Note: the PDK is modified. The flow below ran on ASAP7 with modified .lib files, in which the cells' delays, pin capacitances and power were randomly rescaled. The results are therefore not those of the original ASAP7. The other PDK files (.lef, .gds, wire RC) are unchanged.

===== config.mk =====
export PLATFORM = asap7
export DESIGN_NAME = alu8_reg
export DESIGN_NICKNAME = d
export VERILOG_FILES = /design/src/rtl/alu8_pkg.sv /design/src/rtl/ripple_adder_8bit.sv /design/src/rtl/alu8_reg.sv
export SDC_FILE = /design/constraint.sdc
export NUM_CORES = 1
export LEC_CHECK = 0
export BUFFER_PORTS_ARGS = -buffer_cell BUFx3_ASAP7_75t_R
export CAP_MARGIN = 25
export CELL_PAD_IN_SITES_DETAIL_PLACEMENT = 0
export CELL_PAD_IN_SITES_GLOBAL_PLACEMENT = 1
export CORE_MARGIN = 1.5
export CORE_UTILIZATION = 44
export CORNER = TC
export DETAILED_ROUTE_END_ITERATION = 7
export PLACE_DENSITY = 0.84
export SYNTH_ARGS = -nofsm -noshare
export SYNTH_HDL_FRONTEND = slang
export SYNTH_SLANG_ARGS = --single-unit
export TC_NLDM_LIB_FILES = /design/modified/asap7sc7p5t_AO_RVT_TT_nldm_211120.lib /design/modified/asap7sc7p5t_INVBUF_RVT_TT_nldm_220122.lib /design/modified/asap7sc7p5t_OA_RVT_TT_nldm_211120.lib /design/modified/asap7sc7p5t_SIMPLE_RVT_TT_nldm_211120.lib /design/modified/asap7sc7p5t_SEQ_RVT_TT_nldm_220123.lib

===== constraint.sdc =====
# times in ps, capacitances in fF
create_clock -name clk -period 1570 [get_ports clk]
set_clock_uncertainty 10 [all_clocks]
set_input_delay 235.5 -clock clk [delete_from_list [all_inputs] [get_ports clk]]
set_output_delay 235.5 -clock clk [all_outputs]
set_load 0.5 [all_outputs]

===== src/rtl/alu8_pkg.sv =====
// alu8_pkg: op codes and flag bundle shared by the registered 8-bit ALU
package alu8_pkg;
  localparam int ALU_W = 8;
  localparam logic [2:0] ALU_PASSTHROUGH = 3'd0;
  localparam logic [2:0] ALU_ADD = 3'd1;
  localparam logic [2:0] ALU_SUB = 3'd2;
  localparam logic [2:0] ALU_AND = 3'd3;
  localparam logic [2:0] ALU_OR = 3'd4;
  localparam logic [2:0] ALU_XOR = 3'd5;
  localparam logic [2:0] ALU_NOT = 3'd6;
  typedef struct packed {
    logic zero;
    logic carry;
    logic overflow;
    logic sign;
  } alu_flags_t;
endpackage


===== src/rtl/ripple_adder_8bit.sv =====
// ripple_adder_8bit: 8-bit sum as a chain of full adders
module ripple_adder_8bit (
  output logic [7:0] sum,
  output logic       carry_out,
  input  logic [7:0] a,
  input  logic [7:0] b,
  input  logic       carry_in
);
  logic [8:0] c;
  assign c[0] = carry_in;
  for (genvar i = 0; i < 8; i++) begin : g_fa
    assign sum[i] = a[i] ^ b[i] ^ c[i];
    assign c[i+1] = (a[i] & b[i]) | (c[i] & (a[i] ^ b[i]));
  end
  assign carry_out = c[8];
endmodule


===== src/rtl/alu8_reg.sv =====
// alu8_reg: registered pass/add/sub ALU with flags; ALU8_LOGIC_OPS_EN enables ops 3..6 (and/or/xor/not)
module alu8_reg
  import alu8_pkg::*;
(
  input  logic       clk,
  input  logic       rst_n,
  input  logic       valid_in,
  input  logic [7:0] a,
  input  logic [7:0] b,
  input  logic [2:0] op,
  output logic       valid_out,
  output logic [7:0] result,
  output logic       zero,
  output logic       carry,
  output logic       overflow,
  output logic       sign
);
  logic [7:0] add_sum, sub_sum, res;
  logic       add_co, sub_co, c, ov;
  alu_flags_t flags_d, flags_q;
  ripple_adder_8bit u_add (.sum(add_sum), .carry_out(add_co), .a(a), .b(b), .carry_in(1'b0));
  ripple_adder_8bit u_sub (.sum(sub_sum), .carry_out(sub_co), .a(a), .b(~b), .carry_in(1'b1));
  always_comb begin
    res = '0;
    c = 1'b0;
    ov = 1'b0;
    case (op)
      ALU_PASSTHROUGH: res = b;
      ALU_ADD: begin
        res = add_sum;
        c = add_co;
        ov = (a[7] == b[7]) & (add_sum[7] != a[7]);
      end
      ALU_SUB: begin
        res = sub_sum;
        c = sub_co;
        ov = (a[7] == ~b[7]) & (sub_sum[7] != a[7]);
      end
`ifdef ALU8_LOGIC_OPS_EN
      ALU_AND: res = a & b;
      ALU_OR: res = a | b;
      ALU_XOR: res = a ^ b;
      ALU_NOT: res = ~a;
`endif
      default: res = '0;
    endcase
    flags_d = '{zero: (res == '0), carry: c, overflow: ov, sign: res[7]};
  end
  always_ff @(posedge clk or negedge rst_n) begin
    if (!rst_n) begin
      valid_out <= 1'b0;
      result <= '0;
      flags_q <= '0;
    end else begin
      valid_out <= valid_in;
      if (valid_in) begin
        result <= res;
        flags_q <= flags_d;
      end
    end
  end
  assign zero = flags_q.zero;
  assign carry = flags_q.carry;
  assign overflow = flags_q.overflow;
  assign sign = flags_q.sign;
endmodule


===== asap7_excerpts/config.mk =====
# From asap7/config.mk (excerpt)
# The design's config.mk overrides what is set with ?=.
export DONT_USE_CELLS          = *x1p*_ASAP7* *xp*_ASAP7*
export DONT_USE_CELLS          += SDF* ICG*
export MIN_ROUTING_LAYER       ?= M2
export MIN_CLK_ROUTING_LAYER   ?= M4
export MAX_ROUTING_LAYER       ?= M7

===== asap7_excerpts/tech.lef =====
# From asap7/lef/asap7_tech_1x_201209.lef (excerpt)
LAYER M1
  TYPE ROUTING ;
  DIRECTION VERTICAL ;
  PITCH 0.036 ;
  WIDTH 0.018 ;
END M1
LAYER M2
  TYPE ROUTING ;
  DIRECTION HORIZONTAL ;
  WIDTH 0.018 ;
  PITCH 0.045 0.036 ;
END M2
LAYER M3
  TYPE ROUTING ;
  DIRECTION VERTICAL ;
  PITCH 0.036 ;
  WIDTH 0.018 ;
END M3
LAYER M4
  TYPE ROUTING ;
  DIRECTION HORIZONTAL ;
  PITCH 0.048 ;
  WIDTH 0.024 ;
END M4
LAYER M5
  TYPE ROUTING ;
  DIRECTION VERTICAL ;
  PITCH 0.048 ;
  WIDTH 0.024 ;
END M5
LAYER M6
  TYPE ROUTING ;
  DIRECTION HORIZONTAL ;
  PITCH 0.064 ;
  WIDTH 0.032 ;
END M6
LAYER M7
  TYPE ROUTING ;
  DIRECTION VERTICAL ;
  PITCH 0.064 ;
  WIDTH 0.032 ;
  TYPE ROUTING ;
  DIRECTION VERTICAL ;
END M7
# From asap7/lef/asap7sc7p5t_28_R_1x_220121a.lef (excerpt)
SITE asap7sc7p5t
  CLASS CORE ;
  SIZE 0.054 BY 0.270 ;
END asap7sc7p5t

===== asap7_excerpts/setRC.tcl =====
# From asap7/setRC.tcl (excerpt)
# Resistance in kohm and capacitance in fF, per um of wire. Final timing uses extracted values instead.
set_layer_rc -layer M2 -resistance 4.62311E-02 -capacitance 1.84542E-01
set_layer_rc -layer M3 -resistance 3.63251E-02 -capacitance 1.53955E-01
set_layer_rc -layer M4 -resistance 2.03083E-02 -capacitance 1.89434E-01
set_layer_rc -layer M5 -resistance 1.93005E-02 -capacitance 1.71593E-01
set_layer_rc -layer M6 -resistance 1.18619E-02 -capacitance 1.76146E-01
set_layer_rc -layer M7 -resistance 1.25311E-02 -capacitance 1.47030E-01
set_wire_rc -signal -resistance 3.23151E-02 -capacitance 1.73323E-01
set_wire_rc -clock -resistance 5.13971E-02 -capacitance 1.44549E-01

===== asap7_excerpts/modified/cells.lib =====
/* modified .lib: these are not the original PDK's values */
/* Excerpt of the modified library that the flow read. Cells: for some kinds of gate, the type with
   the most instances after synthesis (run 1). Some cells of the worst setup path after synthesis
   (run 1) are included. Delay tables are given for some arcs of that path, cut to the rows and
   columns near its slews and loads. Where several tables fit an arc's edges, the slowest sets its
   delay; tables that set no delay on this path are left out. Further tables are examples, with
   their first few index points only. All files have the units and conditions of the first. Other
   cells, attributes and tables are omitted. */
/* /design/modified/asap7sc7p5t_AO_RVT_TT_nldm_211120.lib (modified) */
library (asap7sc7p5t_AO_RVT_TT_nldm_211120) {
  delay_model : table_lookup;
  capacitive_load_unit (1,ff);
  leakage_power_unit : "1pW";
  time_unit : "1ps";
  voltage_unit : "1V";
  nom_voltage : 0.7;
  lu_table_template (delay_template_7x7_x1) {
    variable_1 : input_net_transition;
    variable_2 : total_output_net_capacitance;
  }
  cell (AO32x2_ASAP7_75t_R) {
    area : 0.13122;
    pin (Y) {
      direction : output;
      function : "(A1 * A2 * A3) + (B1 * B2)";
      timing () {
        related_pin : "A1";
        timing_sense : positive_unate;
        timing_type : combinational;
        when : "(A2 * A3 * B1 * !B2)";
        cell_rise (delay_template_7x7_x1) {
          index_1 ("10, 20, 40");
          index_2 ("1.44, 2.88");
          values ( \
            "55.6089, 63.8755", \
            "61.5377, 69.7685", \
            "72.8598, 81.0882" \
          );
        }
      }
    }
    pin (A1) {
      direction : input;
      capacitance : 0.584659;
      rise_capacitance : 0.579518;
      fall_capacitance : 0.584659;
    }
    pin (A2) {
      direction : input;
      capacitance : 0.479154;
      rise_capacitance : 0.479154;
      fall_capacitance : 0.475426;
    }
    pin (A3) {
      direction : input;
      capacitance : 0.533594;
      rise_capacitance : 0.533594;
      fall_capacitance : 0.529677;
    }
    pin (B1) {
      direction : input;
      capacitance : 0.511134;
      rise_capacitance : 0.511134;
      fall_capacitance : 0.511088;
    }
    pin (B2) {
      direction : input;
      capacitance : 0.461546;
      rise_capacitance : 0.461546;
      fall_capacitance : 0.455656;
    }
  }
  cell (AOI21x1_ASAP7_75t_R) {
    area : 0.11664;
    leakage_power () {
      value : 82.5234;
    }
    pin (Y) {
      direction : output;
      function : "(!A1 * !B) + (!A2 * !B)";
    }
    pin (A1) {
      direction : input;
      capacitance : 1.2794;
      rise_capacitance : 1.26365;
      fall_capacitance : 1.2794;
    }
    pin (A2) {
      direction : input;
      capacitance : 1.10778;
      rise_capacitance : 1.10778;
      fall_capacitance : 1.10683;
    }
    pin (B) {
      direction : input;
      capacitance : 1.30453;
      rise_capacitance : 1.30453;
      fall_capacitance : 1.30226;
    }
  }
}
/* /design/modified/asap7sc7p5t_INVBUF_RVT_TT_nldm_220122.lib (modified) */
library (asap7sc7p5t_INVBUF_RVT_TT_nldm_211120) {
  lu_table_template (delay_template_7x7_x1) {
    variable_1 : input_net_transition;
    variable_2 : total_output_net_capacitance;
  }
  power_lut_template (power_template_7x7_x1) {
    variable_1 : input_transition_time;
    variable_2 : total_output_net_capacitance;
  }
  cell (BUFx3_ASAP7_75t_R) {
    area : 0.08748;
    leakage_power () {
      value : 247.61;
    }
    pin (Y) {
      direction : output;
      function : "A";
      timing () {
        related_pin : "A";
        timing_sense : positive_unate;
        timing_type : combinational;
        cell_rise (delay_template_7x7_x1) {
          index_1 ("5, 10, 20");
          index_2 ("1.44, 2.88, 5.76");
          values ( \
            "17.4829, 20.227, 25.0393", \
            "19.5031, 22.2335, 27.0429", \
            "23.2552, 25.9585, 30.7355" \
          );
        }
      }
    }
    pin (A) {
      direction : input;
      capacitance : 0.786987;
      rise_capacitance : 0.786987;
      fall_capacitance : 0.786957;
    }
  }
  cell (INVx1_ASAP7_75t_R) {
    area : 0.04374;
    leakage_power () {
      value : 44.5082;
    }
    pin (Y) {
      direction : output;
      function : "!A";
      timing () {
        related_pin : "A";
        timing_sense : negative_unate;
        timing_type : combinational;
        cell_fall (delay_template_7x7_x1) {
          index_1 ("5, 10, 20, 40, 80");
          index_2 ("0.72, 1.44, 2.88");
          values ( \
            "9.78844, 13.6858, 21.3173", \
            "12.5722, 16.5601, 24.184", \
            "16.4729, 21.8001, 29.9948", \
            "21.6285, 29.0508, 40.0706", \
            "28.2927, 38.6602, 54.1105" \
          );
        }
      }
      internal_power () {
        related_pin : "A";
        rise_power (power_template_7x7_x1) {
          index_1 ("5, 10, 20");
          index_2 ("0.72, 1.44, 2.88");
          values ( \
            "0.10334, 0.106043, 0.10787", \
            "0.0988014, 0.101352, 0.102133", \
            "0.0972102, 0.0988227, 0.102028" \
          );
        }
      }
    }
    pin (A) {
      direction : input;
      capacitance : 0.681921;
      rise_capacitance : 0.681921;
      fall_capacitance : 0.681612;
    }
  }
}
/* /design/modified/asap7sc7p5t_OA_RVT_TT_nldm_211120.lib (modified) */
library (asap7sc7p5t_OA_RVT_TT_nldm_211120) {
  lu_table_template (delay_template_7x7_x1) {
    variable_1 : input_net_transition;
    variable_2 : total_output_net_capacitance;
  }
  cell (OA21x2_ASAP7_75t_R) {
    area : 0.10206;
    leakage_power () {
      value : 115.584;
    }
    pin (Y) {
      direction : output;
      function : "(A1 * B) + (A2 * B)";
    }
    pin (A1) {
      direction : input;
      capacitance : 0.682261;
      rise_capacitance : 0.672988;
      fall_capacitance : 0.682261;
    }
    pin (A2) {
      direction : input;
      capacitance : 0.719416;
      rise_capacitance : 0.718227;
      fall_capacitance : 0.719416;
    }
    pin (B) {
      direction : input;
      capacitance : 0.704364;
      rise_capacitance : 0.704364;
      fall_capacitance : 0.695087;
    }
  }
  cell (OAI21x1_ASAP7_75t_R) {
    area : 0.11664;
    pin (Y) {
      direction : output;
      function : "(!A1 * !A2) + (!B)";
      timing () {
        related_pin : "A1";
        timing_sense : negative_unate;
        timing_type : combinational;
        cell_rise (delay_template_7x7_x1) {
          index_1 ("10, 20");
          index_2 ("1.44, 2.88, 5.76");
          values ( \
            "17.5251, 24.298, 37.5685", \
            "21.4474, 28.2438, 41.497" \
          );
        }
      }
    }
    pin (A1) {
      direction : input;
      capacitance : 1.36825;
      rise_capacitance : 1.36825;
      fall_capacitance : 1.34937;
    }
    pin (A2) {
      direction : input;
      capacitance : 1.17157;
      rise_capacitance : 1.17157;
      fall_capacitance : 1.17148;
    }
    pin (B) {
      direction : input;
      capacitance : 1.53835;
      rise_capacitance : 1.53572;
      fall_capacitance : 1.53835;
    }
  }
}
/* /design/modified/asap7sc7p5t_SIMPLE_RVT_TT_nldm_211120.lib (modified) */
library (asap7sc7p5t_SIMPLE_RVT_TT_nldm_211120) {
  lu_table_template (delay_template_7x7_x1) {
    variable_1 : input_net_transition;
    variable_2 : total_output_net_capacitance;
  }
  power_lut_template (power_template_7x7_x1) {
    variable_1 : input_transition_time;
    variable_2 : total_output_net_capacitance;
  }
  cell (AND2x2_ASAP7_75t_R) {
    area : 0.08748;
    leakage_power () {
      value : 94.3652;
    }
    pin (Y) {
      direction : output;
      function : "(A * B)";
    }
    pin (A) {
      direction : input;
      capacitance : 0.492993;
      rise_capacitance : 0.492993;
      fall_capacitance : 0.479505;
    }
    pin (B) {
      direction : input;
      capacitance : 0.536848;
      rise_capacitance : 0.536546;
      fall_capacitance : 0.536848;
    }
  }
  cell (AND4x1_ASAP7_75t_R) {
    area : 0.10206;
    pin (Y) {
      direction : output;
      function : "(A * B * C * D)";
      timing () {
        related_pin : "D";
        timing_sense : positive_unate;
        timing_type : combinational;
        cell_rise (delay_template_7x7_x1) {
          index_1 ("20, 40, 80");
          index_2 ("0.72, 1.44");
          values ( \
            "53.5325, 60.4684", \
            "57.8759, 64.9034", \
            "64.4044, 71.566" \
          );
        }
      }
    }
    pin (A) {
      direction : input;
      capacitance : 0.606512;
      rise_capacitance : 0.605332;
      fall_capacitance : 0.606512;
    }
    pin (B) {
      direction : input;
      capacitance : 0.563571;
      rise_capacitance : 0.563571;
      fall_capacitance : 0.551992;
    }
    pin (C) {
      direction : input;
      capacitance : 0.56029;
      rise_capacitance : 0.56029;
      fall_capacitance : 0.546812;
    }
    pin (D) {
      direction : input;
      capacitance : 0.579135;
      rise_capacitance : 0.579135;
      fall_capacitance : 0.565898;
    }
  }
  cell (FAx1_ASAP7_75t_R) {
    area : 0.20412;
    leakage_power () {
      value : 229.164;
    }
    pin (CON) {
      direction : output;
      function : "(!A * !B) + (!A * !CI) + (!B * !CI)";
      timing () {
        related_pin : "CI";
        timing_sense : negative_unate;
        timing_type : combinational;
        when : "(!A * B)";
        cell_rise (delay_template_7x7_x1) {
          index_1 ("10, 20, 40");
          index_2 ("0.72, 1.44, 2.88");
          values ( \
            "23.0831, 29.7592, 42.9043", \
            "26.5538, 33.3302, 46.4574", \
            "33.9051, 40.9215, 54.0548" \
          );
        }
      }
      internal_power () {
        related_pin : "CI";
        when : "(!A * B)";
        rise_power (power_template_7x7_x1) {
          index_1 ("5, 10");
          index_2 ("0.72, 1.44");
          values ( \
            "0.246471, 0.247428", \
            "0.244728, 0.24557" \
          );
        }
      }
    }
    pin (SN) {
      direction : output;
      function : "(A * B * !CI) + (A * !B * CI) + (!A * B * CI) + (!A * !B * !CI)";
      timing () {
        related_pin : "CI";
        timing_sense : positive_unate;
        timing_type : combinational;
        when : "(A * !B)";
        cell_rise (delay_template_7x7_x1) {
          index_1 ("40, 80");
          index_2 ("0.72, 1.44");
          values ( \
            "50.6652, 66.5066", \
            "60.4104, 78.0006" \
          );
        }
      }
    }
    pin (A) {
      direction : input;
      capacitance : 2.0462;
      rise_capacitance : 2.04208;
      fall_capacitance : 2.0462;
    }
    pin (B) {
      direction : input;
      capacitance : 2.23632;
      rise_capacitance : 2.23536;
      fall_capacitance : 2.23632;
    }
    pin (CI) {
      direction : input;
      capacitance : 1.6738;
      rise_capacitance : 1.67138;
      fall_capacitance : 1.6738;
    }
  }
  cell (NAND2x1_ASAP7_75t_R) {
    area : 0.08748;
    leakage_power () {
      value : 77.5502;
    }
    pin (Y) {
      direction : output;
      function : "(!A) + (!B)";
      timing () {
        related_pin : "B";
        timing_sense : negative_unate;
        timing_type : combinational;
        cell_fall (delay_template_7x7_x1) {
          index_1 ("40, 80");
          index_2 ("0.72, 1.44");
          values ( \
            "20.904, 27.3767", \
            "25.8894, 34.6484" \
          );
        }
      }
    }
    pin (A) {
      direction : input;
      capacitance : 1.13871;
      rise_capacitance : 1.13871;
      fall_capacitance : 1.09707;
    }
    pin (B) {
      direction : input;
      capacitance : 1.13888;
      rise_capacitance : 1.13717;
      fall_capacitance : 1.13888;
    }
  }
  cell (NOR2x1_ASAP7_75t_R) {
    area : 0.08748;
    leakage_power () {
      value : 49.2377;
    }
    pin (Y) {
      direction : output;
      function : "(!A * !B)";
      timing () {
        related_pin : "A";
        timing_sense : negative_unate;
        timing_type : combinational;
        cell_rise (delay_template_7x7_x1) {
          index_1 ("5, 10, 20");
          index_2 ("0.72, 1.44");
          values ( \
            "10.4457, 13.6034", \
            "12.138, 15.3206", \
            "14.8248, 18.3663" \
          );
        }
      }
    }
    pin (A) {
      direction : input;
      capacitance : 1.28174;
      rise_capacitance : 1.23359;
      fall_capacitance : 1.28174;
    }
    pin (B) {
      direction : input;
      capacitance : 1.30199;
      rise_capacitance : 1.30199;
      fall_capacitance : 1.29883;
    }
  }
  cell (OR3x1_ASAP7_75t_R) {
    area : 0.08748;
    leakage_power () {
      value : 87.92;
    }
    pin (Y) {
      direction : output;
      function : "(A) + (B) + (C)";
      timing () {
        related_pin : "A";
        timing_sense : positive_unate;
        timing_type : combinational;
        cell_rise (delay_template_7x7_x1) {
          index_1 ("5, 10, 20");
          index_2 ("0.72, 1.44, 2.88");
          values ( \
            "15.9656, 19.638, 26.6168", \
            "17.9765, 21.6419, 28.6318", \
            "21.4265, 25.1008, 32.0983" \
          );
        }
      }
    }
    pin (A) {
      direction : input;
      capacitance : 0.556018;
      rise_capacitance : 0.556018;
      fall_capacitance : 0.554047;
    }
    pin (B) {
      direction : input;
      capacitance : 0.519878;
      rise_capacitance : 0.509238;
      fall_capacitance : 0.519878;
    }
    pin (C) {
      direction : input;
      capacitance : 0.520147;
      rise_capacitance : 0.508515;
      fall_capacitance : 0.520147;
    }
  }
  cell (TIEHIx1_ASAP7_75t_R) {
    area : 0.04374;
    leakage_power () {
      value : 0.648856;
    }
    pin (H) {
      direction : output;
      function : "1";
    }
  }
}
/* /design/modified/asap7sc7p5t_SEQ_RVT_TT_nldm_220123.lib (modified) */
library (asap7sc7p5t_SEQ_RVT_TT_nldm_220123) {
  lu_table_template (delay_template_7x7) {
    variable_1 : input_net_transition;
    variable_2 : total_output_net_capacitance;
  }
  power_lut_template (passive_power_template_7x1) {
    variable_1 : input_transition_time;
  }
  cell (DFFASRHQNx1_ASAP7_75t_R) {
    area : 0.37908;
    leakage_power () {
      value : 363.579;
    }
    pin (QN) {
      direction : output;
      function : "IQN";
      timing () {
        related_pin : "CLK";
        timing_sense : non_unate;
        timing_type : rising_edge;
        cell_rise (delay_template_7x7) {
          index_1 ("5, 10");
          index_2 ("0.72, 1.44");
          values ( \
            "99.4948, 109.557", \
            "102.841, 112.899" \
          );
        }
      }
    }
    pin (CLK) {
      direction : input;
      capacitance : 0.541592;
      rise_capacitance : 0.541592;
      fall_capacitance : 0.539482;
      internal_power () {
        when : "(!D * !RESETN * !SETN * !QN)";
        rise_power (passive_power_template_7x1) {
          index_1 ("5, 10, 20");
          values ( \
            "0.245653, 0.242979, 0.23849" \
          );
        }
      }
    }
    pin (D) {
      direction : input;
      capacitance : 0.657164;
      rise_capacitance : 0.657164;
      fall_capacitance : 0.653743;
    }
    pin (RESETN) {
      direction : input;
      capacitance : 0.865554;
      rise_capacitance : 0.865554;
      fall_capacitance : 0.862669;
    }
    pin (SETN) {
      direction : input;
      capacitance : 1.26296;
      rise_capacitance : 1.26037;
      fall_capacitance : 1.26296;
    }
    ff (IQN,IQNN) {
      clear : "!SETN";
      clocked_on : "CLK";
      next_state : "!D";
      preset : "!RESETN";
    }
  }
}

(results with the modified .lib)
== Word level (Yosys, flattened, before mapping) ==
Index checks and enable logic that the tools add are counted.

* Flip-flop bits (word level): 13
* Input port bits: 22
* Output and inout bits: 13
* Word-level logic and storage cells: 97

* Equality and inequality tests: 6
* Multiplexer cells: 3
* Bitwise operators: 80
* Reduce and logical (&&, ||, !) cells: 2

{| class="wikitable"
|+ Operators by type and width
! cell !! count
|-
| $and 1x1->1 || 32
|-
| $xor 1x1->1 || 30
|-
| $pmux 8 s3 || 1
|-
| $or 1x1->1 || 15
|-
| $logic_not 8->1 || 1
|-
| $not 8->8 || 1
|-
| $pmux 1 s2 || 2
|-
| $eq 3x1->1 const B || 1
|-
| $eq 3x2->1 const B || 1
|-
| $logic_not 3->1 || 1
|-
| $eq 1x1->1 || 2
|-
| $ne 1x1->1 || 2
|-
| $not 1->1 || 2
|}

== Logic depth before layout (Yosys ltp) ==
Gate-level depths: netlist (run 1).

* Depth in word-level cells: 19
* Depth in mapped cells: 19
* Gate-level depth less buffers: 19

== Cells and area by module ==
From an unflattened synthesis (run 1), not the netlist that was laid out.

* Cell total of the unflattened synthesis: 156
* Area total of the unflattened synthesis: 17.948 um2

{| class="wikitable"
|+ By module, submodules not included
! module !! times used !! cells each !! area an instance (um2) !! seq. area each (um2)
|-
| alu8_reg || 1 || 108 || 12.349 || 4.549
|-
| ripple_adder_8bit || 2 || 24 || 2.799 || 0.000
|}

== Worst setup path before layout (run 1) ==
Ideal clock, no wire load.

* Path type: in2reg
* Start: input port a[0]
* End: register flags_q (netlist bit zero)
* Setup time: 49.5 ps
* Arrival: 911.3 ps
* Required time: 1510.5 ps
* Setup slack: 599.2 ps
* Cell stages on the path: 19
* Buffers on the path: 0
* Cells stage by stage: INVx1 AND2x2 FAx1 INVx1 FAx1 INVx1 FAx1 INVx1 FAx1 INVx1 FAx1 FAx1 INVx1 FAx1 NAND2x1 OA211x2 OAI21x1 AND4x1 AO32x2

* Longest elaborated chain between the ends: 17
* Elaborated cells between the ends (all ways): 46
* Those cells by class: mux: 1; bitwise: 44; reduce/logical: 1

{| class="wikitable"
|+ Ends and longest elaborated chain
! what !! line !! RTL
|-
| start: declaration || alu8_reg.sv:8 || <nowiki>input logic [7:0] a,</nowiki>
|-
| $and 1x1->1 / $xor 1x1->1 (equally long branches) || ripple_adder_8bit.sv:13, ripple_adder_8bit.sv:12 ||
|-
| $or 1x1->1 || ripple_adder_8bit.sv:13 || <nowiki>assign c[i+1] = (a[i] & b[i]) | (c[i] & (a[i] ^ b[i]));</nowiki>
|-
| $and 1x1->1 || ripple_adder_8bit.sv:13 ||
|-
| $or 1x1->1 || ripple_adder_8bit.sv:13 ||
|-
| $and 1x1->1 || ripple_adder_8bit.sv:13 ||
|-
| $or 1x1->1 || ripple_adder_8bit.sv:13 ||
|-
| $and 1x1->1 || ripple_adder_8bit.sv:13 ||
|-
| $or 1x1->1 || ripple_adder_8bit.sv:13 ||
|-
| $and 1x1->1 || ripple_adder_8bit.sv:13 ||
|-
| $or 1x1->1 || ripple_adder_8bit.sv:13 ||
|-
| $and 1x1->1 || ripple_adder_8bit.sv:13 ||
|-
| $or 1x1->1 || ripple_adder_8bit.sv:13 ||
|-
| $and 1x1->1 || ripple_adder_8bit.sv:13 ||
|-
| $or 1x1->1 || ripple_adder_8bit.sv:13 ||
|-
| $xor 1x1->1 || ripple_adder_8bit.sv:12 || <nowiki>assign sum[i] = a[i] ^ b[i] ^ c[i];</nowiki>
|-
| $pmux 8 s3 (*) || alu8_reg.sv:27 || <nowiki>case (op)</nowiki>
|-
| $logic_not 8->1 (*) || alu8_reg.sv:47 || <nowiki>flags_d = '{zero: (res == '0), carry: c, overflow: ov, sign: res[7]};</nowiki>
|-
| end signal: assignment || alu8_reg.sv:58 || <nowiki>flags_q <= flags_d;</nowiki>
|-
| end: declaration || alu8_reg.sv:20 || <nowiki>alu_flags_t flags_d, flags_q;</nowiki>
|}

Every way passes the cells marked *; elsewhere a longest branch is shown, timed or not.
A chain may end at the register's enable or synchronous reset.

== Final worst setup path (run 1) ==
Same ends and word-level chain as after synthesis.

== Cells and area after synthesis (run 1), for the excerpt's cell types ==
{| class="wikitable"
|+ Instances and area
! library cell !! count !! area of all instances (um2)
|-
| INVx1 || 37 || 1.618
|-
| FAx1 || 14 || 2.858
|-
| DFFASRHQNx1 || 12 || 4.549
|-
| NAND2x1 || 10 || 0.875
|-
| OR3x1 || 10 || 0.875
|-
| OA21x2 || 9 || 0.919
|-
| AND2x2 || 5 || 0.437
|-
| AOI21x1 || 4 || 0.467
|-
| OAI21x1 || 4 || 0.467
|-
| NOR2x1 || 4 || 0.350
|-
| AND4x1 || 2 || 0.204
|-
| BUFx3 || 2 || 0.175
|-
| AO32x2 || 1 || 0.131
|-
| TIEHIx1 || 1 || 0.044
|-
| types not in the excerpt (14) || 23 || 2.756
|-
| all cells || 138 || 16.723
|}

== Cell delays on the worst setup path before layout (run 1) ==
Ideal clock, no wire load.

* Path type: in2reg
* Arrival at the input port: 235.5 ps

{| class="wikitable"
|+ Arc by arc
! library cell !! arc !! edge in and out !! input slew (ps) !! load (fF) !! cell delay (ps) !! output arrival (ps)
|-
| INVx1 || A->Y || rise->fall || 0.0 || 0.54 || 6.0 || 241.5
|-
| AND2x2 || B->Y || fall->fall || 7.5 || 1.67 || 34.0 || 275.5
|-
| FAx1 || CI->CON || fall->rise || 18.0 || 0.68 || 25.5 || 301.0
|-
| INVx1 || A->Y || rise->fall || 40.3 || 1.67 || 30.9 || 332.0
|-
| FAx1 || CI->CON || fall->rise || 34.0 || 0.68 || 31.3 || 363.3
|-
| INVx1 || A->Y || rise->fall || 44.4 || 1.67 || 32.0 || 395.3
|-
| FAx1 || CI->CON || fall->rise || 35.3 || 0.68 || 31.8 || 427.1
|-
| INVx1 || A->Y || rise->fall || 44.8 || 1.67 || 32.1 || 459.2
|-
| FAx1 || CI->CON || fall->rise || 35.4 || 0.68 || 31.9 || 491.0
|-
| INVx1 || A->Y || rise->fall || 44.8 || 1.67 || 32.1 || 523.1
|-
| FAx1 || CI->CON || fall->rise || 35.4 || 1.67 || 41.3 || 564.4
|-
| FAx1 || CI->CON || rise->fall || 60.2 || 1.20 || 37.1 || 601.5
|-
| INVx1 || A->Y || fall->rise || 45.7 || 2.18 || 42.1 || 643.7
|-
| FAx1 || CI->SN || rise->rise || 49.4 || 1.14 || 62.4 || 706.0
|-
| NAND2x1 || B->Y || rise->fall || 58.4 || 0.48 || 20.7 || 726.7
|-
| OA211x2 || B->Y || fall->fall || 25.6 || 1.35 || 50.0 || 776.6
|-
| OAI21x1 || A1->Y || fall->rise || 18.2 || 1.72 || 22.0 || 798.7
|-
| AND4x1 || D->Y || rise->rise || 28.6 || 0.58 || 54.0 || 852.7
|-
| AO32x2 || A1->Y || rise->rise || 22.7 || 0.66 || 58.6 || 911.3
|}

* Arrival: 911.3 ps
* Required time: 1510.5 ps
* Setup slack: 599.2 ps

(results with the modified .lib)
==> run summary, run 1 <==
status = complete, no violations
Yosys cell types = 28
Setup TNS = 0 ps
Post-Syn Instances = 138
syn avg cell area = 0.1212 µm²
layout cell share with drive strength beyond 1 = 35.00%
hold_buf cts = 0
Pwr per Cell Area = 1454 nW/µm²
DR iter-0 viols = 16
Max Fclk = 1038 MHz
internal power = 19.61 µW
hold_ws = 97.27 ps
register bit total from synthesis = 12
Diodes inserted = 0
Post-CTS Repair Setup Buffers = 0
setup slack on the worst flop-to-flop path = 1315 ps
sequential area share after synthesis = 27.20%
final worst slack = 606.7 ps
synth top area cells = DFFASRHQNx1, FAx1, INVx1, OA21x2, NAND2x1
largest net degree at the start of global routing = 18
Clock Path Buffers = 2
fill count = 208
M4 wire len = 35 µm
Inst Count DP = 221
port bufs = 34
Place WS = 543.5 ps
num rows = 22
max-cap viol count = 0
vias in the first global route = 1,218
via count of the routed design = 1,221
post-synth top area cell = DFFASRHQNx1
Die Ht = 9.165 µm
Data arrival, critical path = 964 ps
ys async rst share = 100.0%
router iterations before antenna repair = 2
worst slew pin tran = 124.1 ps
synthesized area = 16.72 µm²
Ports = 35
Vias per Instance = 5.451
Final #Nets = 218
Lkg Pwr = 12.95 nW
Hold Path Stages = 1
clock share of power = 20.3%
final hold viol count = 0
post-cts sizing count = 0
Antenna Violating Nets Remaining = 0
clock transition at the registers of the reported paths = 25 ps
chip width = 9.165 µm
Crit. End Element = flop
Worst Hold Path EP = result[1]
P_sw = 10.83 µW
min Tclk post-route = 963.3 ps
Pwr Total = 30.46 µW
top-count cell post-synth = INVx1
sequential cell area = 4.549 µm²
CTS H-tree lvls = 1
Max-slew headroom = 61.21%
post-synth top area share = 27.20%
Area growth syn-to-layout = 25.29%
Root Driver = BUFx2
first-pass GRT wire length = 522 µm
Num CTS Buffers = 3
RSZ-0062 raised after global routing = no
# setup viols final = 0
CTS Sinks = 12
CORE AREA = 36.25 µm²
Synthesis Warnings = 1
critical path class = input port to flop
top post-synthesis cells by count = INVx1, FAx1, DFFASRHQNx1
crit share post-route = 61.36%
Worst setup SP type = input port
VDD IR max = 0.4264 mV
WP data required = 1571 ps
fin cells = 224
drt total wl = 301 µm
ys flop type = DFFASRHQNx1
worst r2r dst = zero
Residual DRC = 0
Logic pwr share = 54.3%
GRT overflow = 0
footprint of the multi-input gates = 9.579 µm²
Sw Share = 35.56%
GR Util All Layers = 4.601%
Initial Utilization = 46.14%
FF-to-FF path depth = 2
total die area = 84.00 µm²
Slew Viols, Final = 0
Worst Hold Class = flop to flop
Routed wire per std cell = 1.344 µm
Worst-Skew Late Latency = 48 ps
sequential share of power = 25.5%
HPWL after DPL = 276.1 µm
Max FO, Critical Path = 3
M2 wire length = 110 µm
Final GP Congestion = 0.4783
r2r startpoint = zero
CTS tree = done
Hold Crit Start = result[1]
M3 WL post-DR = 136 µm
==> registers in the layout (all words and copies together) (netlist names) <==
name and flops:
result 8, carry 1, overflow 1, valid_out 1, zero 1
==> metal layers <==
| layer | up-vias | track usage (%) | share of wire, % |
|---|---|---|---|
| M1 | 474 | - | - |
| M5 | 2 | 2.367 | 6.3 |
| M3 | 73 | 8.515 | 45 |
| M7 | - | 0 | 0 |
| M4 | 21 | 2.284 | 12 |
| M2 | 651 | 9.453 | 37 |
| M6 | 0 | 0 | 0 |
==> per-stage QoR <==
stage | cell area [µm²] | util, %
floorplan | 17.20 | -
global placement | 20.73 | 57.20
detailed placement | 20.73 | 57.20
CTS | 20.95 | 57.80
global route | 20.95 | 57.80
finish | 20.95 | 57.80
==> cell usage in the layout, fill, tap and decap left out, drive strengths merged, types with 3 or more instances in the layout <==
| master | synthesis | routed |
|---|---|---|
| INV | 39 | 39 |
| BUF | 6 | 37 |
| FA | 14 | 14 |
| DFFASRHQN | 12 | 12 |
| TIEHI | 1 | 12 |
| NAND2 | 10 | 10 |
| OR3 | 10 | 10 |
| OA21 | 9 | 9 |
| AND2 | 6 | 6 |
| NOR2 | 4 | 4 |
| AOI21 | 4 | 4 |
| OAI21 | 4 | 4 |
| AO21 | 4 | 4 |
| OA22 | 3 | 3 |
| OA211 | 3 | 3 |
| AND4 | 3 | 3 |
| AO32 | 3 | 3 |
==> critical path, cell delays in order <==
cell and delay, ps:
BUFx3 17, INVx1 12, AND2x2 37, FAx1 26, INVx1 32, FAx1 33, INVx1 33, FAx1 33
INVx1 33, FAx1 34, INVx1 33, FAx1 43, FAx1 40, INVx1 46, FAx1 65, NAND2x1 23
OA211x2 51, OAI21x1 23, AND4x1 55, AO32x2 60
==> cell families after synthesis <==
logic type | count (synthesis) | share of synthesized area, %
buffers and inverters | 45 | 15.26
and+or+nand+nor | 35 | 19.01
AOI/OAI and AO/OA | 31 | 21.19
adders and majority gates | 14 | 17.09
DFF | 12 | 27.20
other | 1 | 0.2616
==> worst max-delay path by stage <==
stage                     startpoint    to  cells after the start
after global routing            a[0]  zero                     20
after CTS                       a[0]  zero                     20
after detailed placement        a[0]  zero                     20
after floorplan                 a[0]  zero                     19
final                           a[0]  zero                     20
after global placement          a[0]  zero                     20
==> power groups by stage <==
stage          clock network (mW)  registers [mW]  logic [mW]
2_1_floorplan                   0         0.00789      0.0115
3_3_place_gp                    0         0.00793      0.0165
3_5_place_dp                    0         0.00795      0.0167
4_1_cts                   0.00629         0.00776      0.0167
5_1_grt                   0.00656         0.00780      0.0173
6_report                  0.00618         0.00775      0.0165
==> final cells by class <==
class	instances	area share [%]
multi-input combinational	80	45.72
inverter	39	8.699
tie	12	2.505
clock buffer	3	1.044
timing repair buffer	34	14.20
sequential	12	21.71
tap	44	6.124
(Power assumes the default switching activity.)
==> run 2: changes to the inputs <==
- CORE_UTILIZATION: 44 -> 41
- PLACE_DENSITY: 0.84 -> 0.79
- clock period: 1570 -> 900 ps (I/O delays scaled with it)
(results with the modified .lib)
==> run 2 against run 1 <==
Non-clock buffer count increased by 3; cell count increased by 2.2%; routed wire length grew 2.7%; count of clock-buffer cells in the layout unchanged.
==> run summary, run 2 (synthesis results as in run 1) <==
status = complete, no violations (unchanged)
Max Fclk = 1157 MHz
r2r startpoint = zero (unchanged)
internal power = 34.77 µW (was 19.61 µW)
Worst setup SP type = input port (unchanged)
Worst-Skew Late Latency = 48 ps (about the same)
Place WS = -30.88 ps (was 543.5 ps)
FF-to-FF path depth = 2 (unchanged)
Pwr per Cell Area = 2525 nW/µm² (was 1454 nW/µm²)
Clock Path Buffers = 2 (unchanged)
hold_buf cts = 0 (unchanged)
port bufs = 34 (unchanged)
Final #Nets = 221 (was 218)
VDD IR max = 0.6448 mV (was 0.4264 mV)
Crit. End Element = flop (unchanged)
Post-CTS Repair Setup Buffers = 0 (unchanged)
WP data required = 901 ps (was 1571 ps)
clock transition at the registers of the reported paths = 25 ps (about the same)
Num CTS Buffers = 3 (unchanged)
Data arrival, critical path = 865 ps (was 964 ps)
Die Ht = 9.386 µm (was 9.165 µm)
CTS Sinks = 12 (unchanged)
commonest non-fill, non-tap cell in the layout = BUFx3 (was INVx1)
Max-slew headroom = 60.47% (was 61.21%)
Logic pwr share = 54.9% (was 54.3%)
Inst Count DP = 226 (was 221)
worst slew pin tran = 126.5 ps (was 124.1 ps)
Ports = 35 (unchanged)
worst r2r dst = zero (unchanged)
Slew Viols, Final = 0 (unchanged)
fin cells = 229 (was 224)
M4 wire len = 26 µm (was 35 µm)
final worst slack = 35.55 ps (was 606.7 ps)
critical path class = input port to flop (unchanged)
Routed wire per std cell = 1.349 µm (was 1.344 µm)
crit share post-route = 96.05%
final hold viol count = 0 (unchanged)
Sw Share = 35.46% (was 35.56%)
P_sw = 19.11 µW (was 10.83 µW)
M3 WL post-DR = 145 µm (was 136 µm)
M2 wire length = 120 µm (was 110 µm)
layout cell share with drive strength beyond 1 = 36.61% (was 35.00%)
total die area = 88.10 µm² (was 84.00 µm²)
sequential share of power = 25.1% (was 25.5%)
uppermost routed layer = M5
Initial Utilization = 42.26% (was 46.14%)
Final GP Congestion = 0.4606 (was 0.4783)
Residual DRC = 0 (unchanged)
CTS H-tree lvls = 1 (unchanged)
CORE AREA = 39.57 µm² (was 36.25 µm²)
drt total wl = 309 µm (was 301 µm)
Worst Hold Class = input port to async pin (was flop to flop)
register with the most flip-flops = result (unchanged)
Antenna Violating Nets Remaining = 0 (unchanged)
Vias per Instance = 5.393 (was 5.451)
first-pass GRT wire length = 535 µm (was 522 µm)
Pwr Total = 53.89 µW (was 30.46 µW)
Max FO, Critical Path = 3 (unchanged)
fill count = 241 (was 208)
clock share of power = 20.1% (was 20.3%)
num rows = 23 (was 22)
most frequent cells in the layout = BUFx3, INVx1, FAx1, DFFASRHQNx1, TIEHIx1 (was INVx1, BUFx3, FAx1, DFFASRHQNx1, TIEHIx1)
Lkg Pwr = 13.48 nW (was 12.95 nW)
via count of the routed design = 1,235 (was 1,221)
router iterations before antenna repair = 2 (unchanged)
Root Driver = BUFx2 (unchanged)
Area growth syn-to-layout = 27.64% (was 25.29%)
DR iter-0 viols = 40 (was 16)
min Tclk post-route = 864.5 ps
Diodes inserted = 0 (unchanged)
largest net degree at the start of global routing = 18 (unchanged)
HPWL after DPL = 280.5 µm (was 276.1 µm)
chip width = 9.386 µm (was 9.165 µm)
vias in the first global route = 1,247 (was 1,218)
# setup viols final = 0 (unchanged)
max FFs per register = 8 (unchanged)
CTS tree = done (unchanged)
GR Util All Layers = 4.591% (was 4.601%)
max-cap viol count = 0 (unchanged)
setup slack on the worst flop-to-flop path = 642 ps (was 1315 ps)
GRT overflow = 0 (unchanged)
## run 2: cell count changes in the layout (fill, tap and decap cells not counted)
| cell | delta |
|---|---|
| BUFx3 | +3 |
| AND2x2 | -1 |
| AND2x4 | +1 |
| INVx1 | -1 |
| INVx2 | +1 |
## run 2: final cells by class
class,instances,area (µm²),area share (%)
clock buffer,3,0.2187,1.025
inverter,39,1.837,8.607
multi-input combinational,80,9.637,45.15
sequential,12,4.549,21.31
tap,46,1.341,6.284
tie,12,0.5249,2.459
timing repair buffer,37,3.237,15.16
## run 2: worst max path at each step
| stage | cells after the start | startpoint | to |
|---|---|---|---|
| 2_1_floorplan | 19 | a[0] | zero |
| 3_3_place_gp | 20 | a[0] | zero |
| 3_5_place_dp | 20 | a[0] | zero |
| 4_1_cts | 20 | a[0] | zero |
| 5_1_grt | 20 | a[0] | zero |
| 6_report | 20 | a[0] | zero |
## run 2: worst max-delay path: stages
cell and delay [ps]:
BUFx3 18, INVx2 12, AND2x4 33, FAx1 24, INVx1 32, FAx1 33
INVx1 33, FAx1 33, INVx1 33, FAx1 33, INVx1 33, FAx1 43
FAx1 40, INVx1 45, FAx1 70, NAND2x1 23, OA211x2 51, OAI21x1 21
AND4x1 55, AO32x2 61
## run 2: per-layer routing
layer  vias up  track usage [%]
M7           -                0
M6           0                0
M5           0            2.158
M4          21            2.081
M3          64            8.652
M2         667            9.660
M1         483                -
## run 2: through the flow
step	setup TNS [ps]	util, %	area (µm²)	hold slack, ps
final	0	53.94	21.35	38.86
after floorplan	0	-	17.20	83.94
after global placement	-20.37	53.21	21.05	99.46
after CTS	0	53.76	21.27	38.82
after global routing	-0.7965	53.94	21.35	36.54
after detailed placement	-30.88	53.21	21.05	99.92
## run 2: power by group through the flow
stage	Clock [mW]	Combinational (mW)	Sequential, mW
detailed placement	0	0.0297	0.0139
global placement	0	0.0294	0.0138
finish	0.0108	0.0296	0.0135
floorplan	0	0.0200	0.0138
global route	0.0115	0.0310	0.0136
CTS	0.0109	0.0297	0.0135
## run 2: what timing repair did
item / in CTS / in global routing
gates resized for setup: 0 / 2
setup endpoints to repair: 0 / 1
endpoints found under the hold margin: 0 / 0
==> run 3: changes to the inputs <==
- PLACE_DENSITY: 0.79 -> 0.78
- SYNTH_HIERARCHICAL: not set -> 1
- SYNTH_MINIMUM_KEEP_SIZE: not set -> 0
(results with the modified .lib)
==> run 3 against run 2 <==
Critical path depth increased by 3; die area increased by 5.0%; via count unchanged; count of clock-buffer cells in the layout unchanged; cell count increased by 10%; non-clock buffer count increased by 2; register-to-register slack improved by 13 ps; first-iteration DRC count decreased by 63%; area after synthesis increased by 7.3%; critical path type unchanged; largest cell class unchanged.
==> run summary, run 3 <==
status = complete, no violations (unchanged)
CP cell instances = BUFx12f -> INVx5 -> FAx1 -> INVx3 -> FAx1 -> INVx3 -> FAx1 -> INVx3 -> FAx1 -> INVx3 -> FAx1 -> INVx3 -> FAx1 -> INVx3 -> FAx1 -> INVx3 -> FAx1 -> INVx3 -> AND2x2 -> AO21x1 -> AND2x2 -> OR5x1 -> OAI22x1 (was BUFx3 -> INVx2 -> AND2x4 -> FAx1 -> INVx1 -> FAx1 -> INVx1 -> FAx1 -> INVx1 -> FAx1 -> INVx1 -> FAx1 -> FAx1 -> INVx1 -> FAx1 -> NAND2x1 -> OA211x2 -> OAI21x1 -> AND4x1 -> AO32x2)
GRT overflow = 0 (unchanged)
sequential area share after synthesis = 25.35% (was 27.20%)
Worst Path Buf+Inv = 10 (was 7)
Root Driver = BUFx2 (unchanged)
Data arrival, critical path = 897 ps (was 865 ps)
Yosys cell types = 25 (was 28)
Final GP Congestion = 0.4754 (was 0.4606)
RSZ-0062 raised after global routing = yes
max FFs per register = 8 (unchanged)
worst slew pin tran = 84.07 ps (was 126.5 ps)
CTS tree = done (unchanged)
Setup TNS = 0 ps (unchanged)
register bit total from synthesis = 12 (unchanged)
VDD IR max = 0.4678 mV (was 0.6448 mV)
Lkg Pwr = 15.51 nW (was 13.48 nW)
Area growth syn-to-layout = 29.65% (was 27.64%)
Clock Path Buffers = 2 (unchanged)
CTS H-tree lvls = 1 (unchanged)
register with the most flip-flops = result (unchanged)
Max FO, Critical Path = 2 (was 3)
CORE AREA = 42.69 µm² (was 39.57 µm²)
footprint of the multi-input gates = 9.331 µm² (was 9.637 µm²)
vias in the first global route = 1,299 (was 1,247)
Worst Hold Class = input port to async pin (unchanged)
Pwr per Cell Area = 2659 nW/µm² (was 2525 nW/µm²)
Routed wire per std cell = 1.221 µm (was 1.349 µm)
largest family of logic cells by synthesized area = buffers and inverters (was compound AO/OA/AOI/OAI gates)
Max Fclk = 1114 MHz (was 1157 MHz)
layout cell share with drive strength beyond 1 = 46.83% (was 36.61%)
final hold viol count = 0 (unchanged)
Antenna Violating Nets Remaining = 0 (unchanged)
CP max stage cell = FAx1 (unchanged)
Max-slew headroom = 73.73% (was 60.47%)
clock transition at the registers of the reported paths = 25 ps (about the same)
Synthesis Warnings = 34 (was 1)
Crit. End Element = flop (unchanged)
Num CTS Buffers = 3 (unchanged)
hold_buf cts = 0 (unchanged)
# setup viols final = 0 (unchanged)
Ports = 35 (unchanged)
top post-synthesis cells by count = INVx3, AO21x1, INVx1 (was INVx1, FAx1, DFFASRHQNx1)
top-count cell post-synth = INVx3 (was INVx1)
crit share post-route = 99.72% (was 96.05%)
Place WS = -68.06 ps (was -30.88 ps)
post-synthesis compound-gate area fraction = 20.88% (was 21.19%)
max-cap viol count = 0 (unchanged)
Slew Viols, Final = 0 (unchanged)
num rows = 24 (was 23)
drt total wl = 309 µm (unchanged)
min Tclk post-route = 897.5 ps (was 864.5 ps)
Pwr Total = 61.89 µW (was 53.89 µW)
first-pass GRT wire length = 542 µm (was 535 µm)
Die Ht = 9.616 µm (was 9.386 µm)
total die area = 92.47 µm² (was 88.10 µm²)
chip width = 9.616 µm (was 9.386 µm)
most frequent cells in the layout = BUFx3, INVx3, AO21x1, INVx1, FAx1 (was BUFx3, INVx1, FAx1, DFFASRHQNx1, TIEHIx1)
Vias per Instance = 4.881 (was 5.393)
Diodes inserted = 0 (unchanged)
post-synth top area share = 25.35% (was 27.20%)
Post-Syn Instances = 156 (was 138)
adder-cell share of the synthesized area = 18.20% (was 17.09%)
ys async rst share = 100.0% (unchanged)
critical path class = input port to flop (unchanged)
largest net degree at the start of global routing = 21 (was 18)
HPWL after DPL = 281.5 µm (was 280.5 µm)
Initial Utilization = 42.04% (was 42.26%)
commonest non-fill, non-tap cell in the layout = BUFx3 (unchanged)
synthesized area = 17.95 µm² (was 16.72 µm²)
Worst setup SP type = input port (unchanged)
WP data required = 900 ps (was 901 ps)
syn avg cell area = 0.1151 µm² (was 0.1212 µm²)
post-synth top area cell = DFFASRHQNx1 (unchanged)
CTS Sinks = 12 (unchanged)
router iterations before antenna repair = 2 (unchanged)
sequential cell area = 4.549 µm² (unchanged)
Top Family by Delay on Critical Path = adder cells (unchanged)
max incr delay on CP = 72 ps (was 70 ps)
fill count = 261 (was 241)
synth top area cells = DFFASRHQNx1, FAx1, INVx3, AO21x1, INVx1 (was DFFASRHQNx1, FAx1, INVx1, OA21x2, NAND2x1)
ys flop type = DFFASRHQNx1 (unchanged)
final worst slack = 2.495 ps (was 35.55 ps)
Final #Nets = 245 (was 221)
GR Util All Layers = 4.475% (was 4.591%)
simple-gate portion of the synthesized area = 12.92% (was 19.01%)
Residual DRC = 0 (unchanged)
via count of the routed design = 1,235 (unchanged)
Worst-Skew Late Latency = 48 ps (about the same)
DR iter-0 viols = 15 (was 40)
port bufs = 34 (unchanged)
xor and xnor area share after synthesis = 0% (unchanged)
run 3: repair_timing:
action / CTS / global route
resized for setup: 3 / 3
endpoints found under the setup margin: 2 / 2
setup buffers: 0 / 1
hold endpoints to repair: 0 / 0
pin swaps: 1 / 1
run 3: metal layers:
layer  routed length, µm  global-route usage [%]
M6                     0                       0
M7                     0                       0
M3                   144                   8.838
M5                    13                   1.554
M2                   120                   9.386
M4                    30                   2.041
run 3: area by class of cell:
type / count / share of cell area (%)
multi-input cells: 80 / 40.10
flip-flops and latches: 12 / 19.55
repair buffers: 39 / 15.41
inverters: 57 / 15.35
well taps: 48 / 6.015
tie cells: 14 / 2.632
clock buffers: 3 / 0.9398
run 3: kinds of logic (layout without fill, tap and decap cells):
logic type      Yosys count  in the layout
simple gates             26             26
compound gates           38             38
fa+ha+maj                16             16
flops                    12             12
buf+inv                  62             99
other cells               2             14
run 3: where the power goes:
group	switching, mW	total [mW]	leakage [nW]	internal, mW
Sequential	0.00129	0.0135	2.44	0.0122
Clock	0.00513	0.0107	0.248	0.00560
Combinational	0.0174	0.0376	12.8	0.0202
run 3: worst paths after layout:
| path | from | endpoint | slack, ps | depth (start not counted) |
|---|---|---|---|---|
| worst max-delay path | b[0] | zero | 2 | 23 |
| worst min-delay path | rst_n | carry | 40 | 1 |
| worst max register to register | overflow | overflow | 654 | 2 |
| worst min register to register | zero | zero | 103 | 1 |
| max in group asynchronous | rst_n | result[2] | 812 | 1 |
| min in group clk | valid_in | valid_out | 88 | 1 |
run 3: metrics by stage:
step | hold slack [ps] | area, µm² | utilization, % | std cells
global route | 39.14 | 23.27 | 54.51 | 253
finish | 39.87 | 23.27 | 54.51 | 253
detailed placement | 104.3 | 22.74 | 53.28 | 249
floorplan | 83.94 | 18.49 | - | 168
CTS | 39.36 | 23.02 | 53.93 | 252
global placement | 100.9 | 22.74 | 53.28 | 249
